`src/rtl/adc_frame_packer.sv`:
```
// ADC sample-pair frame packer feeding uart_tx via start_tx/tx_busy.
// Define ADC_FRAME_CHECKSUM_EN to append an XOR checksum byte (5-byte frame).
module adc_frame_packer #(
  parameter logic [7:0] HEADER       = 8'hA5,
  parameter int         BUSY_TIMEOUT = 16
) (
  input  logic        clk,
  input  logic        reset,
  input  logic        sample_valid,
  input  logic [11:0] ch1,
  input  logic [11:0] ch2,
  input  logic        tx_busy,
  output logic [7:0]  data_to_tx,
  output logic        start_tx,
  output logic        frame_busy,
  output logic        frame_done,
  output logic        overrun,
  output logic        tx_timeout
);

`ifdef ADC_FRAME_CHECKSUM_EN
  localparam logic [2:0] LAST = 3'd4;
`else
  localparam logic [2:0] LAST = 3'd3;
`endif
  localparam int TW = $clog2(BUSY_TIMEOUT + 1);
  localparam logic [TW-1:0] TO_MAX = TW'(BUSY_TIMEOUT - 1);

  typedef enum logic [2:0] {
    IDLE,
    LOAD,
    START,
    WAIT_HI,
    WAIT_LO
  } state_t;

  state_t state, state_n;

  logic [11:0]   ch1_q, ch2_q;
  logic [2:0]    idx;
  logic [TW-1:0] tmo_cnt;
  logic [7:0]    byte_sel;
  logic          capture, idx_inc, done, tmo_hit;

  always_comb begin
    state_n = state;
    capture = 1'b0;
    idx_inc = 1'b0;
    done    = 1'b0;
    tmo_hit = 1'b0;
    unique case (state)
      IDLE: begin
        if (sample_valid) begin
          capture = 1'b1;
          state_n = LOAD;
        end
      end
      LOAD:  state_n = START;
      START: state_n = WAIT_HI;
      WAIT_HI: begin
        if (tx_busy) begin
          state_n = WAIT_LO;
        end else if (tmo_cnt == TO_MAX) begin
          // uart never acknowledged: count the byte as sent
          tmo_hit = 1'b1;
          state_n = WAIT_LO;
        end
      end
      WAIT_LO: begin
        if (!tx_busy) begin
          if (idx == LAST) begin
            done = 1'b1;
            if (sample_valid) begin
              capture = 1'b1;
              state_n = LOAD;
            end else begin
              state_n = IDLE;
            end
          end else begin
            idx_inc = 1'b1;
            state_n = LOAD;
          end
        end
      end
      default: state_n = IDLE;
    endcase
  end

  always_comb begin
    byte_sel = HEADER;
    case (idx)
      3'd0: byte_sel = HEADER;
      3'd1: byte_sel = ch1_q[11:4];
      3'd2: byte_sel = {ch1_q[3:0], ch2_q[11:8]};
      3'd3: byte_sel = ch2_q[7:0];
`ifdef ADC_FRAME_CHECKSUM_EN
      3'd4: byte_sel = HEADER ^ ch1_q[11:4]
                     ^ {ch1_q[3:0], ch2_q[11:8]}
                     ^ ch2_q[7:0];
`endif
      default: byte_sel = HEADER;
    endcase
  end

  always_ff @(posedge clk or posedge reset) begin
    if (reset) begin
      state      <= IDLE;
      ch1_q      <= '0;
      ch2_q      <= '0;
      idx        <= '0;
      tmo_cnt    <= '0;
      data_to_tx <= '0;
      frame_busy <= 1'b0;
      overrun    <= 1'b0;
      tx_timeout <= 1'b0;
    end else begin
      state <= state_n;
      if (capture) begin
        ch1_q <= ch1;
        ch2_q <= ch2;
        idx   <= '0;
      end else if (idx_inc) begin
        idx <= idx + 1'b1;
      end
      if (state == LOAD) begin
        data_to_tx <= byte_sel;
      end
      if (state == START) begin
        tmo_cnt <= '0;
      end else if (state == WAIT_HI && !tx_busy && !tmo_hit) begin
        tmo_cnt <= tmo_cnt + 1'b1;
      end
      frame_busy <= (state_n != IDLE);
      if (tmo_hit) begin
        tx_timeout <= 1'b1;
      end
      if (sample_valid && state != IDLE && !capture) begin
        overrun <= 1'b1;
      end
    end
  end

  assign start_tx   = (state == START);
  assign frame_done = done;

endmodule
```
`config.mk`:
```
export PLATFORM = asap7
export DESIGN_NAME = adc_frame_packer
export DESIGN_NICKNAME = d
export VERILOG_FILES = /design/src/rtl/adc_frame_packer.sv
export SDC_FILE = /design/constraint.sdc
export NUM_CORES = 1
export LEC_CHECK = 0
export BUFFER_PORTS_ARGS = -buffer_cell BUFx2_ASAP7_75t_R
export CORE_MARGIN = 1.5
export CORE_UTILIZATION = 40
export CORNER = BC
export CTS_CLUSTER_DIAMETER = 40
export DETAILED_ROUTE_END_ITERATION = 12
export HOLD_SLACK_MARGIN = 6.0
export PLACE_DENSITY = 0.6
export SLEW_MARGIN = 25
export SYNTH_ARGS = -nofsm -noshare
export SYNTH_HDL_FRONTEND = slang
export SYNTH_SLANG_ARGS = --single-unit
```
`constraint.sdc`:
```
# times in ps, capacitances in fF
create_clock -name clk -period 200 [get_ports clk]
set_input_delay 40 -clock clk [delete_from_list [all_inputs] [get_ports clk]]
set_output_delay 40 -clock clk [all_outputs]
set_load 2 [all_outputs]
```
Yosys cells after proc, flatten, opt, wreduce, memory -nomap -nowiden
Cells that the tools add are included.
- bits in registers: 46
- input port bits: 28
- output and inout port bits: 13
- word-level logic and storage cells: 56
- $add $sub $neg: 2
- equality and inequality tests: 8
- mux-type cells: 25
- reductions and logical operators: 12
- operators with widths (operator ; count):
    one-hot mux 8 bit (3 select lines) ; 1
    two-way mux 3 bit ; 7
    one-hot mux 3 bit (5 select lines) ; 1
    two-way mux 1 bit ; 13
    == test 3 x 2 -> 1 bit, second input constant ; 4
    two-way mux 5 bit ; 2
    == test 3 x 1 -> 1 bit, second input constant ; 2
    nonzero test 3 bit ; 2
    adder 5 x 1 -> 5 bit, second input constant ; 1
    == test 5 x 4 -> 1 bit, second input constant ; 1
    logical AND 1 bit ; 4
    nonzero test 2 bit ; 2
    adder 3 x 1 -> 3 bit, second input constant ; 1
    == test 3 bit, second input constant ; 1
    zero test 1 bit ; 3
    zero test 3 bit ; 1
    one-hot mux 1 bit (2 select lines) ; 1

Depth between registers and ports, before layout
Gate-level depths: netlist of run 1.
- depth after elaboration: 8
- depth in mapped cells: 6
- gate-level depth less buffers: 4

Worst setup path before layout of run 1
No wires, ideal clock.
- kind: reg2reg
- start point: register state[1]
- end point: register ch1_q[0]
- library setup time: 14.6 ps
- arrival: 152.0 ps
- data required time: 185.4 ps
- setup slack: 33.3 ps
- stages on the path, launching flop included: 6
- buffers on the path: 2
- period minus slack after synthesis: 166.7 ps
- cell sequence: DFFASRHQNx1 > AND3x1 > BUFx2 > BUFx2 > AO21x1 > OA21x2
- word-level cells in the longest chain between the ends: 2
- elaborated cells on any way between the ends: 3
- classes of those cells: eq/ne: 1; mux: 1; reduce/logical: 1
- RTL lines (what ; line ; text):
    start, declared ; 37 ; state_t state, state_n;
    start signal, assigned ; 117 ; state <= state_n;
    == test 3 bit / zero test 3 bit (equally long branches) ; 51 ; unique case (state)
    one-hot mux 1 bit (2 select lines) (*) ; 51 ;
    end signal, assigned ; 119 ; ch1_q <= ch1;
    end, declared ; 39 ; logic [11:0] ch1_q, ch2_q;
Mark *: on every way between the ends. The rest lies on a longest branch, timed or not.
A chain may end at the register's enable or synchronous reset.

Worst setup path in the final report of run 1
- start point: register state[0]
- end point: output frame_done
- word-level cells in the longest chain between the ends: 2
- RTL lines (what ; line ; text):
    == test 3 bit ; 51 ;
    two-way mux 1 bit ; 51 ;
    end, declared ; 16 ; output logic frame_done,
No other way between the ends.

==> report_table.html, run 1 <==
<table>
<tr><th>Metric</th><th>Value</th></tr>
<tr><th colspan="2">Status</th></tr>
<tr><td>Run status</td><td>completed</td></tr>
<tr><th colspan="2">Final layout</th></tr>
<tr><td>Layout Utilization</td><td>0.5097</td></tr>
<tr><td>N_diodes</td><td>0</td></tr>
<tr><td>Final design instance area without fill</td><td>43.46 um2</td></tr>
<tr><td>Area growth syn-to-layout</td><td>24.31%</td></tr>
<tr><td>Most frequent cells in the layout</td><td>53 x BUFx2_ASAP7_75t_R, 46 x DFFASRHQNx1_ASAP7_75t_R, 46 x TIEHIx1_ASAP7_75t_R</td></tr>
<tr><td>Filler cell count</td><td>504</td></tr>
<tr><td>Net count of the finished layout</td><td>around 380</td></tr>
<tr><td>Most frequent standard cell in the layout excluding fill and tap cells</td><td>BUFx2_ASAP7_75t_R</td></tr>
<tr><td>Layout cell share with drive strength beyond 1</td><td>0.3842</td></tr>
<tr><th colspan="2">Global routing</th></tr>
<tr><td>Pin count of the biggest net entering global routing</td><td>47</td></tr>
<tr><td>Global-route wire length before repair</td><td>between 1 and 1.5 mm</td></tr>
<tr><td>Total routing usage reported by global routing</td><td>0.05699</td></tr>
<tr><td>Global route total overflow</td><td>0</td></tr>
<tr><td>Via count of the first global-routing pass</td><td>2344</td></tr>
<tr><th colspan="2">Worst hold path</th></tr>
<tr><td>Hold_sp</td><td>ch1[2]</td></tr>
<tr><td>Worst hold path class</td><td>primary input to flip-flop</td></tr>
<tr><td>Hold path cells</td><td>2</td></tr>
<tr><td>Endpoint, Worst Hold</td><td>ch1_q[2]</td></tr>
<tr><th colspan="2">Logic synthesis</th></tr>
<tr><td>Share of flip-flops with an asynchronous set or reset after synthesis</td><td>1.000</td></tr>
<tr><td>Area share of the leading cell type in the synthesized netlist</td><td>0.4987</td></tr>
<tr><td>Post-Synthesis Cells</td><td>between 200 and 250</td></tr>
<tr><td>Yosys synthesis warning count</td><td>1</td></tr>
<tr><td>Top cell type by total area after synthesis</td><td>DFFASRHQNx1_ASAP7_75t_R</td></tr>
<tr><td>Total standard cell area after synthesis</td><td>34.96 um2</td></tr>
<tr><td>Area contributors post-synth</td><td>DFFASRHQNx1_ASAP7_75t_R 50%, AO21x1_ASAP7_75t_R 8.8%, OA21x2_ASAP7_75t_R 8.5%, INVx1_ASAP7_75t_R 5.5%, OR3x1_ASAP7_75t_R 2.8%</td></tr>
<tr><td>Number of synthesized register bits</td><td>46</td></tr>
<tr><td>Avg Synthesized Cell Area</td><td>about 0.14 um2</td></tr>
<tr><td>Top FF cell, synth</td><td>DFFASRHQNx1_ASAP7_75t_R</td></tr>
<tr><td>Post-synthesis cell type count</td><td>31</td></tr>
<tr><td>Share of synthesized area occupied by flip-flops and latches</td><td>0.4987</td></tr>
<tr><th colspan="2">Drt</th></tr>
<tr><td>DRC errors left</td><td>0</td></tr>
<tr><td>Routed length on M2</td><td>265 um</td></tr>
<tr><td>Post-detailed-route via-to-cell ratio</td><td>about 6</td></tr>
<tr><td>Wire per inst</td><td>1.664 um</td></tr>
<tr><td>Detailed-routed wire length on M3</td><td>about 340 um</td></tr>
<tr><td>Starting DRT DRC Count</td><td>40</td></tr>
<tr><td>Routed Antenna Nets</td><td>0</td></tr>
<tr><td>TritonRoute pass-1 iters</td><td>3</td></tr>
<tr><td>Detailed-routed wire length on M4</td><td>between 70 and 80 um</td></tr>
<tr><td>Total wire length after detailed routing</td><td>702 um</td></tr>
<tr><td>Vias</td><td>between 2000 and 2500</td></tr>
<tr><th colspan="2">CTS</th></tr>
<tr><td>Inserted Clock Buffers</td><td>5</td></tr>
<tr><td>Count of clock tree sinks</td><td>46</td></tr>
<tr><td>Clock network latency to the later pin of the worst-skew pair</td><td>approximately 43 ps</td></tr>
<tr><td>Maximum root-to-sink buffer count</td><td>2</td></tr>
<tr><td>CTS root buffer</td><td>BUFx2_ASAP7_75t_R</td></tr>
<tr><td>Clock tree from TritonCTS</td><td>done</td></tr>
<tr><td>H-tree lvl count</td><td>2</td></tr>
<tr><td>Clock input transition at the sequential cells of the worst setup and hold paths</td><td>33 ps</td></tr>
<tr><th colspan="2">Die</th></tr>
<tr><td>Overall die area</td><td>152.5 um2</td></tr>
<tr><td>Vertical extent of the die</td><td>12.35 um</td></tr>
<tr><td>Horizontal die dimension</td><td>approximately 12 um</td></tr>
<tr><td>Starting density of the core</td><td>0.4101</td></tr>
<tr><td>Core area</td><td>85.26 um2</td></tr>
<tr><td>Number of placement rows</td><td>34</td></tr>
<tr><td>Top-level I/O count</td><td>41</td></tr>
<tr><th colspan="2">Power</th></tr>
<tr><td>Pwr Density</td><td>36790 nW/um2</td></tr>
<tr><td>Leakage power summed over all cells</td><td>21.20 nW</td></tr>
<tr><td>PnR Total Power</td><td>1.599 mW</td></tr>
<tr><td>Worst VDD drop</td><td>7.159 mV</td></tr>
<tr><th colspan="2">Timing</th></tr>
<tr><td>Number of endpoints failing setup at the final stage</td><td>0</td></tr>
<tr><td>Transition at the pin with the smallest max-transition slack</td><td>107.9 ps</td></tr>
<tr><td>Unrepaired setup endpoints after global routing</td><td>yes</td></tr>
<tr><td>Final slew viol count</td><td>0</td></tr>
<tr><td>Final hold viol count</td><td>0</td></tr>
<tr><td>Total Neg Setup Slack</td><td>0 ps</td></tr>
<tr><td>Min Clock Period, post-route</td><td>between 150 and 200 ps</td></tr>
<tr><td>Achievable Freq</td><td>5.009 GHz</td></tr>
<tr><td>Slew margin rel.</td><td>0.6629</td></tr>
<tr><td>Setup clock skew after layout</td><td>4.850 ps</td></tr>
<tr><td>Share of the clock period used by the worst path</td><td>0.9982</td></tr>
<tr><th colspan="2">Setup path</th></tr>
<tr><td>Largest fanout on the critical path</td><td>4</td></tr>
<tr><td>Logic depth of the worst register-to-register path</td><td>5</td></tr>
<tr><td>Worst EP arrival</td><td>roughly 160 ps</td></tr>
<tr><td>Worst r2r dst</td><td>ch2_q[7]</td></tr>
<tr><td>Reg2reg setup slack</td><td>15 ps</td></tr>
<tr><td>Kind of capture point of the worst setup path</td><td>primary output</td></tr>
<tr><td>Worst flop-to-flop path startpoint</td><td>state[1]</td></tr>
<tr><td>Startpoint type of the worst setup path</td><td>flip-flop</td></tr>
<tr><td>Worst Setup Path Type</td><td>flip-flop to primary output</td></tr>
<tr><td>CP Data Required Time</td><td>160 ps</td></tr>
<tr><th colspan="2">Placement</th></tr>
<tr><td>Post-detailed-placement cell area</td><td>41.13 um2</td></tr>
<tr><td>Final weighted congestion in routability-driven placement</td><td>around 0.53</td></tr>
<tr><td>Port-buffer cells</td><td>40</td></tr>
<tr><td>Hpwl dp</td><td>between 400 and 500 um</td></tr>
<tr><th colspan="2">Run</th></tr>
<tr><td>Count of max-cap constraint violations</td><td>0</td></tr>
</table>
cells by family (layout without fill, tap and decap cells):
group,Yosys count,after routing,synth area share
buffers and inverters,60,124,0.1018
and+or+nand+nor,50,50,0.1376
DFF,46,46,0.4987
other,1,46,0.001251
AOI/OAI and AO/OA,88,88,0.2606
flip-flops by register name (all words and copies together), names as in the netlist:
signal      cells
ch1_q          12
ch2_q          12
data_to_tx      8
tmo_cnt         5
idx             3
state           3
frame_busy      1
overrun         1
tx_timeout      1
through the flow:
step	worst slack [ps]	hold slack (ps)	instances
after floorplan	33.34	35.86	290
after global placement	23.51	36.63	393
after detailed placement	21.26	37.26	393
after CTS	-3.007	7.153	410
after global routing	-5.814	5.967	422
final	0.3550	8.338	422
critical path: stages, from the launching register on:
cell and delay (ps):
DFFASRHQNx1_ASAP7_75t_R 55, NAND2x1_ASAP7_75t_R 10, OR3x1_ASAP7_75t_R 25, NOR2x1_ASAP7_75t_R 11
BUFx3_ASAP7_75t_R 15
timing repair:
action	CTS	global route
endpoints found under the hold margin	1	9
setup endpoints to repair	2	2
hold buffers	1	9
setup buffers	8	3
pin swaps	3	1
resized for setup	2	0
cloned	0	0
layer usage:
layer | GRT usage | up-vias | part of all wire
M5 | 0.01518 | 0 | 0.028
M6 | 0 | 0 | 0
M1 | - | 989 | -
M4 | 0.02343 | 19 | 0.10
M7 | 0 | - | 0
M3 | 0.1133 | 135 | 0.49
M2 | 0.1266 | 1322 | 0.38
where the power goes:
part	internal [mW]	total (mW)	switching, mW
registers	0.533	0.634	0.101
clock network	0.0442	0.166	0.121
logic	0.439	0.800	0.360
total	1.02	1.60	0.582
worst max-delay path by stage:
stage	from	to	slack (ps)	cells after the start
after floorplan	state[1]	ch1_q[0]	33	5
after global placement	idx[1]	frame_busy	24	5
after detailed placement	idx[1]	frame_busy	21	5
after CTS	state[1]	frame_done	-3	4
after global routing	state[1]	frame_done	-6	4
final	state[0]	frame_done	0.4	4
synthesized netlist by cell type (all sizes together) (2+ instances only):
master	n
AND2	8
AND3	8
AO21	35
AO32	2
AOI22	6
BUF	14
DFFASRHQN	46
INV	46
NAND2	6
NOR2	4
OA21	29
OA211	7
OAI21	8
OR2	2
OR3	13
OR4	7
cell type report:
cell class | instances | area, um2 | share of cell area
Inverter | 46 | 2.070 | 0.04763
Timing Repair Buffer | 70 | 5.424 | 0.1248
Tie cell | 46 | 2.012 | 0.04629
Tap cell | 68 | 1.983 | 0.04562
Clock inverter | 3 | 0.2479 | 0.005703
Sequential cell | 46 | 17.44 | 0.4012
Multi-Input combinational cell | 138 | 13.92 | 0.3204
Clock buffer | 5 | 0.3645 | 0.008386
Note: power is estimated with default switching activity, not from simulation.
==> inputs of run 2 (changes only) <==
- SETUP_SLACK_MARGIN: default -> 20.0
==> run 2 against run 1 <==
  * The run now ends with negative setup slack unresolved
  * Critical path depth stayed put
  * Combinational power is 3.6% higher
  * Maximum frequency down 0.48%
  * First-iteration DRC count is 30% higher
  * Sequential cell count did not move
  * Clock skew increased by 0.32 ps
  * Critical path type unchanged
  * Largest cell class unchanged
  * Highest routed layer unchanged
==> report_table.html, run 2 (synthesis results as in run 1) <==
<table>
<tr><th>Metric</th><th>Value</th></tr>
<tr><th colspan="2">Placement</th></tr>
<tr><td>Final weighted congestion in routability-driven placement</td><td>0.5283</td></tr>
<tr><td>Hpwl dp</td><td>approximately 500 um</td></tr>
<tr><td>Port-buffer cells</td><td>40</td></tr>
<tr><th colspan="2">Timing</th></tr>
<tr><td>Transition at the pin with the smallest max-transition slack</td><td>roughly 110 ps</td></tr>
<tr><td>Number of endpoints failing setup at the final stage</td><td>1</td></tr>
<tr><td>Min Clock Period, post-route</td><td>between 200 and 250 ps</td></tr>
<tr><td>Final slew viol count</td><td>0</td></tr>
<tr><td>Achievable Freq</td><td>4.985 GHz</td></tr>
<tr><td>Total Neg Setup Slack</td><td>-0.6006 ps</td></tr>
<tr><td>Share of the clock period used by the worst path</td><td>1.003</td></tr>
<tr><td>Unrepaired setup endpoints after global routing</td><td>yes</td></tr>
<tr><td>Worst Setup Slack, final</td><td>-0.6006 ps</td></tr>
<tr><td>Slew margin rel.</td><td>0.6639</td></tr>
<tr><td>Setup clock skew after layout</td><td>5.166 ps</td></tr>
<tr><td>Final hold viol count</td><td>0</td></tr>
<tr><th colspan="2">Final layout</th></tr>
<tr><td>N_diodes</td><td>0</td></tr>
<tr><td>Net count of the finished layout</td><td>383</td></tr>
<tr><td>Area growth syn-to-layout</td><td>25.90%</td></tr>
<tr><td>Largest registers</td><td>ch1_q (12), ch2_q (12), data_to_tx (8)</td></tr>
<tr><td>Layout cell share with drive strength beyond 1</td><td>0.3933</td></tr>
<tr><td>Most frequent standard cell in the layout excluding fill and tap cells</td><td>BUFx2_ASAP7_75t_R</td></tr>
<tr><td>Layout Utilization</td><td>0.5162</td></tr>
<tr><td>Most frequent cells in the layout</td><td>53 x BUFx2_ASAP7_75t_R, 46 x DFFASRHQNx1_ASAP7_75t_R, 46 x TIEHIx1_ASAP7_75t_R</td></tr>
<tr><th colspan="2">CTS</th></tr>
<tr><td>Clock tree from TritonCTS</td><td>done</td></tr>
<tr><td>Clock input transition at the sequential cells of the worst setup and hold paths</td><td>35 ps</td></tr>
<tr><td>Count of clock tree sinks</td><td>46</td></tr>
<tr><td>Clock network latency to the later pin of the worst-skew pair</td><td>43 ps</td></tr>
<tr><td>Inserted Clock Buffers</td><td>5</td></tr>
<tr><td>H-tree lvl count</td><td>2</td></tr>
<tr><td>Maximum root-to-sink buffer count</td><td>2</td></tr>
<tr><td>CTS root buffer</td><td>BUFx2_ASAP7_75t_R</td></tr>
<tr><th colspan="2">Global routing</th></tr>
<tr><td>GR peak layer</td><td>M2</td></tr>
<tr><td>Global-route wire length before repair</td><td>~1.1 mm</td></tr>
<tr><td>GR Layer Usage M3</td><td>0.1127</td></tr>
<tr><td>Pin count of the biggest net entering global routing</td><td>47</td></tr>
<tr><td>Global route total overflow</td><td>0</td></tr>
<tr><td>Via count of the first global-routing pass</td><td>2343</td></tr>
<tr><td>Total routing usage reported by global routing</td><td>0.05713</td></tr>
<tr><td>Global routing usage on M2</td><td>0.1280</td></tr>
<tr><td>Grt M4 use</td><td>0.02343</td></tr>
<tr><th colspan="2">Die</th></tr>
<tr><td>Horizontal die dimension</td><td>12.35 um</td></tr>
<tr><td>Overall die area</td><td>152.5 um2</td></tr>
<tr><td>Starting density of the core</td><td>0.4101</td></tr>
<tr><td>Number of placement rows</td><td>34</td></tr>
<tr><td>Top-level I/O count</td><td>41</td></tr>
<tr><td>Vertical extent of the die</td><td>12.35 um</td></tr>
<tr><td>Core area</td><td>85.26 um2</td></tr>
<tr><th colspan="2">Status</th></tr>
<tr><td>Failing checks</td><td>negative setup slack</td></tr>
<tr><td>Run status</td><td>complete, but fails checks</td></tr>
<tr><th colspan="2">Drt</th></tr>
<tr><td>Starting DRT DRC Count</td><td>between 50 and 60</td></tr>
<tr><td>DRC errors left</td><td>0</td></tr>
<tr><td>TritonRoute pass-1 iters</td><td>3</td></tr>
<tr><td>Vias</td><td>between 2000 and 3000</td></tr>
<tr><td>Wire per inst</td><td>1.719 um</td></tr>
<tr><td>Total wire length after detailed routing</td><td>about 730 um</td></tr>
<tr><td>Routed Antenna Nets</td><td>0</td></tr>
<tr><td>Post-detailed-route via-to-cell ratio</td><td>5.903</td></tr>
<tr><th colspan="2">Worst hold path</th></tr>
<tr><td>Worst hold path class</td><td>primary input to flip-flop</td></tr>
<tr><th colspan="2">Setup path</th></tr>
<tr><td>Worst EP arrival</td><td>161 ps</td></tr>
<tr><td>CP Data Required Time</td><td>160 ps</td></tr>
<tr><td>Startpoint type of the worst setup path</td><td>flip-flop</td></tr>
<tr><td>Worst Setup Path Type</td><td>flip-flop to primary output</td></tr>
<tr><td>Largest fanout on the critical path</td><td>4</td></tr>
<tr><td>Kind of capture point of the worst setup path</td><td>primary output</td></tr>
<tr><th colspan="2">Power</th></tr>
<tr><td>Pwr Density</td><td>roughly 37000 nW/um2</td></tr>
<tr><td>Leakage power summed over all cells</td><td>22.02 nW</td></tr>
<tr><td>Worst VDD drop</td><td>7.011 mV</td></tr>
<tr><th colspan="2">Run</th></tr>
<tr><td>Count of max-cap constraint violations</td><td>0</td></tr>
</table>
-- run 2: cell count changes in the layout (fill, tap and decap cells not counted), sizes merged --
cell   delta
BUF       +1
NAND2     +1
-- run 2: metal layers --
metal / part of all wire / up-vias / routed length, um
M1: - / 994 / -
M2: 0.38 / 1358 / 276
M3: 0.48 / 131 / 353
M4: 0.11 / 20 / 78
M5: 0.027 / 0 / 20
M6: 0 / 0 / 0
M7: 0 / - / 0
-- run 2: power by group --
group / internal [mW] / switching, mW
clock network: 0.0443 / 0.124
registers: 0.533 / 0.101
logic: 0.458 / 0.371
total: 1.04 / 0.596
-- run 2: area by class of cell --
cell class	instances	area, um2
inverter	46	2.070
tie	46	2.012
tap	68	1.983
sequential	46	17.44
timing repair buffer	71	5.803
clock inverter	3	0.2479
fill	503	41.25
clock buffer	5	0.3645
multi-input combinational	139	14.10
-- run 2: timing repair --
item | CTS | global route
gates resized for setup | 4 | 10
pin swaps | 3 | 2
endpoints found under the setup margin | 20 | 30
cloned | 0 | 2
endpoints found under the hold margin | 1 | 9
setup buffers | 8 | 3
hold buffers | 1 | 9
-- run 2: critical path, cell delays in order (launching register included) --
cell	delay, ps
DFFASRHQNx1_ASAP7_75t_R	56
NAND2x1_ASAP7_75t_R	11
OR3x1_ASAP7_75t_R	25
NOR2x1_ASAP7_75t_R	11
BUFx3_ASAP7_75t_R	15
-- run 2: per-stage QoR --
step                      instances  hold slack (ps)  power [mW]  setup WS, ps  area, um2
after floorplan                 290            35.86       1.303         33.34      36.93
after global placement          393            36.63       1.390         23.51      41.13
after detailed placement        393            37.26       1.396         21.26      41.13
after CTS                       410            7.153       1.595        -3.007      42.60
after global routing            424            5.967       1.692        -5.814      44.02
final                           424            8.260       1.632       -0.6006      44.02
-- run 2: worst paths after layout --
| kind | slack, ps | startpoint | cells past startpoint | end |
|---|---|---|---|---|
| min in group asynchronous | 22 | reset | 3 | tx_timeout |
| max reg2reg | 21 | state[1] | 5 | ch2_q[7] |
| max in group asynchronous | 147 | reset | 3 | ch2_q[5] |
| max | -0.6 | state[1] | 4 | frame_done |
| min reg2reg | 37 | overrun | 1 | overrun |
| min | 8 | ch1[9] | 2 | ch1_q[9] |
==> inputs of run 3 (changes only) <==
- CORE_UTILIZATION: 40 -> 50
- PLACE_DENSITY: 0.6 -> 0.72
==> run 3 against run 2 <==
  * The flow still finishes with violations (negative setup slack)
  * Critical path depth unchanged
  * Routed wire length down 6.3%
  * Maximum frequency down 0.11%
  * Total power up 0.82%
  * Final cell count down 2.8%
  * Clock-buffer cell count up 2
  * Die area down 15%
  * Non-clock buffer count down 4
  * Combinational power up 3.9%
  * Critical endpoint unchanged
  * Largest cell class unchanged
  * Highest routed layer unchanged
==> report_table.html, run 3 (synthesis results as in run 1) <==
<table>
<tr><th>Metric</th><th>Value</th></tr>
<tr><th colspan="2">Status</th></tr>
<tr><td>Run status</td><td>complete, but fails checks</td></tr>
<tr><td>Failing checks</td><td>negative setup slack</td></tr>
<tr><th colspan="2">Worst hold path</th></tr>
<tr><td>Worst hold path class</td><td>primary input to flip-flop</td></tr>
<tr><td>Hold path cells</td><td>2</td></tr>
<tr><th colspan="2">Final layout</th></tr>
<tr><td>Layout cell share with drive strength beyond 1</td><td>0.3864</td></tr>
<tr><td>Post-route non-filler standard cell count</td><td>412</td></tr>
<tr><td>Area growth syn-to-layout</td><td>24.52%</td></tr>
<tr><td>Largest registers</td><td>ch1_q (12), ch2_q (12), data_to_tx (8)</td></tr>
<tr><td>Layout Utilization</td><td>0.6463</td></tr>
<tr><td>Net count of the finished layout</td><td>379</td></tr>
<tr><td>Most frequent cells in the layout</td><td>46 x DFFASRHQNx1_ASAP7_75t_R, 46 x TIEHIx1_ASAP7_75t_R, 45 x BUFx2_ASAP7_75t_R</td></tr>
<tr><td>N_diodes</td><td>0</td></tr>
<tr><td>Filler cell count</td><td>~390</td></tr>
<tr><th colspan="2">Setup path</th></tr>
<tr><td>Timing startpoint of the critical path</td><td>state[0]</td></tr>
<tr><td>Logic depth of the worst register-to-register path</td><td>5</td></tr>
<tr><td>Worst r2r dst</td><td>tmo_cnt[1]</td></tr>
<tr><td>Worst Setup Path Type</td><td>flip-flop to primary output</td></tr>
<tr><td>CP Data Required Time</td><td>160 ps</td></tr>
<tr><td>Crit path cell chain</td><td>NAND2x1, OR3x1, NOR2x1, BUFx3</td></tr>
<tr><td>Delay-heaviest family, CP</td><td>flip-flops</td></tr>
<tr><td>Critical Path Max Stage Delay</td><td>about 56 ps</td></tr>
<tr><td>Stages on worst setup path</td><td>4</td></tr>
<tr><td>Reg2reg setup slack</td><td>22 ps</td></tr>
<tr><td>Worst EP arrival</td><td>161 ps</td></tr>
<tr><td>Largest fanout on the critical path</td><td>4</td></tr>
<tr><td>Number of buffer and inverter instances along the worst setup path</td><td>1</td></tr>
<tr><td>Endpoint of the most critical setup path</td><td>frame_done</td></tr>
<tr><td>Slowest stage cell, crit path</td><td>DFFASRHQNx1_ASAP7_75t_R</td></tr>
<tr><td>Startpoint type of the worst setup path</td><td>flip-flop</td></tr>
<tr><td>Kind of capture point of the worst setup path</td><td>primary output</td></tr>
<tr><td>Worst flop-to-flop path startpoint</td><td>state[0]</td></tr>
<tr><th colspan="2">Die</th></tr>
<tr><td>Top-level I/O count</td><td>a little over 40</td></tr>
<tr><td>Number of placement rows</td><td>30</td></tr>
<tr><td>Core area</td><td>between 60 and 70 um2</td></tr>
<tr><td>Starting density of the core</td><td>0.5190</td></tr>
<tr><td>Vertical extent of the die</td><td>11.36 um</td></tr>
<tr><td>Horizontal die dimension</td><td>11.36 um</td></tr>
<tr><td>Overall die area</td><td>129.1 um2</td></tr>
<tr><th colspan="2">CTS</th></tr>
<tr><td>CTS root buffer</td><td>BUFx2_ASAP7_75t_R</td></tr>
<tr><td>Clock network latency to the later pin of the worst-skew pair</td><td>41 ps</td></tr>
<tr><td>Post-CTS Hold Buffers</td><td>0</td></tr>
<tr><td>Clock tree from TritonCTS</td><td>done</td></tr>
<tr><td>H-tree lvl count</td><td>2</td></tr>
<tr><td>Inserted Clock Buffers</td><td>5</td></tr>
<tr><td>Count of clock tree sinks</td><td>46</td></tr>
<tr><td>Clock input transition at the sequential cells of the worst setup and hold paths</td><td>30 ps</td></tr>
<tr><td>Maximum root-to-sink buffer count</td><td>2</td></tr>
<tr><th colspan="2">Drt</th></tr>
<tr><td>Routed Antenna Nets</td><td>0</td></tr>
<tr><td>Wire per inst</td><td>1.658 um</td></tr>
<tr><td>TritonRoute pass-1 iters</td><td>3</td></tr>
<tr><td>Total wire length after detailed routing</td><td>683 um</td></tr>
<tr><td>DRC errors left</td><td>0</td></tr>
<tr><td>Starting DRT DRC Count</td><td>83</td></tr>
<tr><td>Vias</td><td>between 2000 and 3000</td></tr>
<tr><td>Post-detailed-route via-to-cell ratio</td><td>6.083</td></tr>
<tr><th colspan="2">Placement</th></tr>
<tr><td>Final weighted congestion in routability-driven placement</td><td>about 0.54</td></tr>
<tr><td>DP Cell Count</td><td>385</td></tr>
<tr><td>Hpwl dp</td><td>465.7 um</td></tr>
<tr><td>Port-buffer cells</td><td>40</td></tr>
<tr><th colspan="2">Power</th></tr>
<tr><td>PnR Total Power</td><td>1.645 mW</td></tr>
<tr><td>P_sw</td><td>0.5837 mW</td></tr>
<tr><td>Sw Share</td><td>0.3548</td></tr>
<tr><td>Pwr Density</td><td>approximately 38000 nW/um2</td></tr>
<tr><td>Share of total power in combinational logic</td><td>0.524</td></tr>
<tr><td>Internal power consumption</td><td>1.061 mW</td></tr>
<tr><td>Worst VDD drop</td><td>6.708 mV</td></tr>
<tr><td>Leakage power summed over all cells</td><td>21.88 nW</td></tr>
<tr><td>Clock network power share</td><td>0.097</td></tr>
<tr><td>Part of the total power dissipated in sequential elements</td><td>0.380</td></tr>
<tr><th colspan="2">Global routing</th></tr>
<tr><td>Global-route wire length before repair</td><td>about 1.1 mm</td></tr>
<tr><td>Total routing usage reported by global routing</td><td>0.06737</td></tr>
<tr><td>Via count of the first global-routing pass</td><td>between 2000 and 2500</td></tr>
<tr><td>Global route total overflow</td><td>0</td></tr>
<tr><td>Pin count of the biggest net entering global routing</td><td>47</td></tr>
<tr><th colspan="2">Timing</th></tr>
<tr><td>Unrepaired setup endpoints after global routing</td><td>yes</td></tr>
<tr><td>Total Neg Setup Slack</td><td>-0.8287 ps</td></tr>
<tr><td>Final-layout worst hold slack</td><td>9.428 ps</td></tr>
<tr><td>Share of the clock period used by the worst path</td><td>1.004</td></tr>
<tr><td>Min Clock Period, post-route</td><td>200.8 ps</td></tr>
<tr><td>Achievable Freq</td><td>4.979 GHz</td></tr>
<tr><td>Number of endpoints failing setup at the final stage</td><td>1</td></tr>
<tr><td>Transition at the pin with the smallest max-transition slack</td><td>103.9 ps</td></tr>
<tr><td>Setup clock skew after layout</td><td>~4.1 ps</td></tr>
<tr><td>Final slew viol count</td><td>0</td></tr>
<tr><td>Final hold viol count</td><td>0</td></tr>
<tr><td>Worst Setup Slack, final</td><td>-0.8287 ps</td></tr>
<tr><td>Slew margin rel.</td><td>0.6754</td></tr>
<tr><th colspan="2">Run</th></tr>
<tr><td>Count of max-cap constraint violations</td><td>0</td></tr>
</table>
==> run 3: cell types whose count changed in the layout (fill, tap and decap cells not counted), sizes merged <==
cell	delta
BUF	-2
INV	-2
==> run 3: cell type report <==
cell class | count | area, um2 | area share
Sequential cell | 46 | 17.44 | 0.4005
Clock buffer | 7 | 0.5103 | 0.01172
Timing Repair Buffer | 67 | 5.482 | 0.1259
Multi-Input combinational cell | 139 | 14.20 | 0.3262
Clock inverter | 1 | 0.07290 | 0.001674
Tap cell | 60 | 1.750 | 0.04019
Inverter | 46 | 2.070 | 0.04756
Tie cell | 46 | 2.012 | 0.04622
==> run 3: stage by stage <==
stage | setup WS (ps) | instance area, um2
floorplan | 33.34 | 36.93
global placement | 17.71 | 40.96
detailed placement | 16.25 | 40.96
CTS | 2.372 | 43.01
global route | -5.296 | 43.54
finish | -0.8287 | 43.54
==> run 3: power by group through the flow <==
stage | logic, mW | clock network [mW] | registers, mW
floorplan | 0.671 | 0 | 0.632
global placement | 0.740 | 0 | 0.643
detailed placement | 0.743 | 0 | 0.645
CTS | 0.831 | 0.160 | 0.625
global route | 0.901 | 0.169 | 0.633
finish | 0.861 | 0.159 | 0.625
==> run 3: worst register-to-register path, stage delays in order (launching register included) <==
cell	delay [ps]
DFFASRHQNx1_ASAP7_75t_R	56
BUFx3_ASAP7_75t_R	19
BUFx3_ASAP7_75t_R	13
OR4x2_ASAP7_75t_R	40
OR4x2_ASAP7_75t_R	36
AND3x2_ASAP7_75t_R	13
==> run 3: what timing repair did <==
| item | 4_1_cts | 5_1_grt |
|---|---|---|
| setup buffers | 13 | 4 |
| cloned | 2 | 0 |
| resized for setup | 8 | 4 |
| endpoints found under the setup margin | 29 | 29 |
| pin swaps | 4 | 2 |
==> run 3: how the worst min path moves through the flow <==
stage                       startpoint         to  slack, ps
final                           ch1[3]   ch1_q[3]          9
after global routing           ch1[11]  ch1_q[11]          7
after CTS                 sample_valid    overrun          9
after detailed placement       overrun    overrun         38
after global placement         overrun    overrun         37
after floorplan                overrun    overrun         36
==> run 3: layer usage <==
metal	GRT usage	share of wire	wire (um)
M5	0.02100	0.038	26
M3	0.1258	0.46	313
M6	0	0	0
M2	0.1573	0.41	277
M4	0.02730	0.098	67
M7	0	0	0
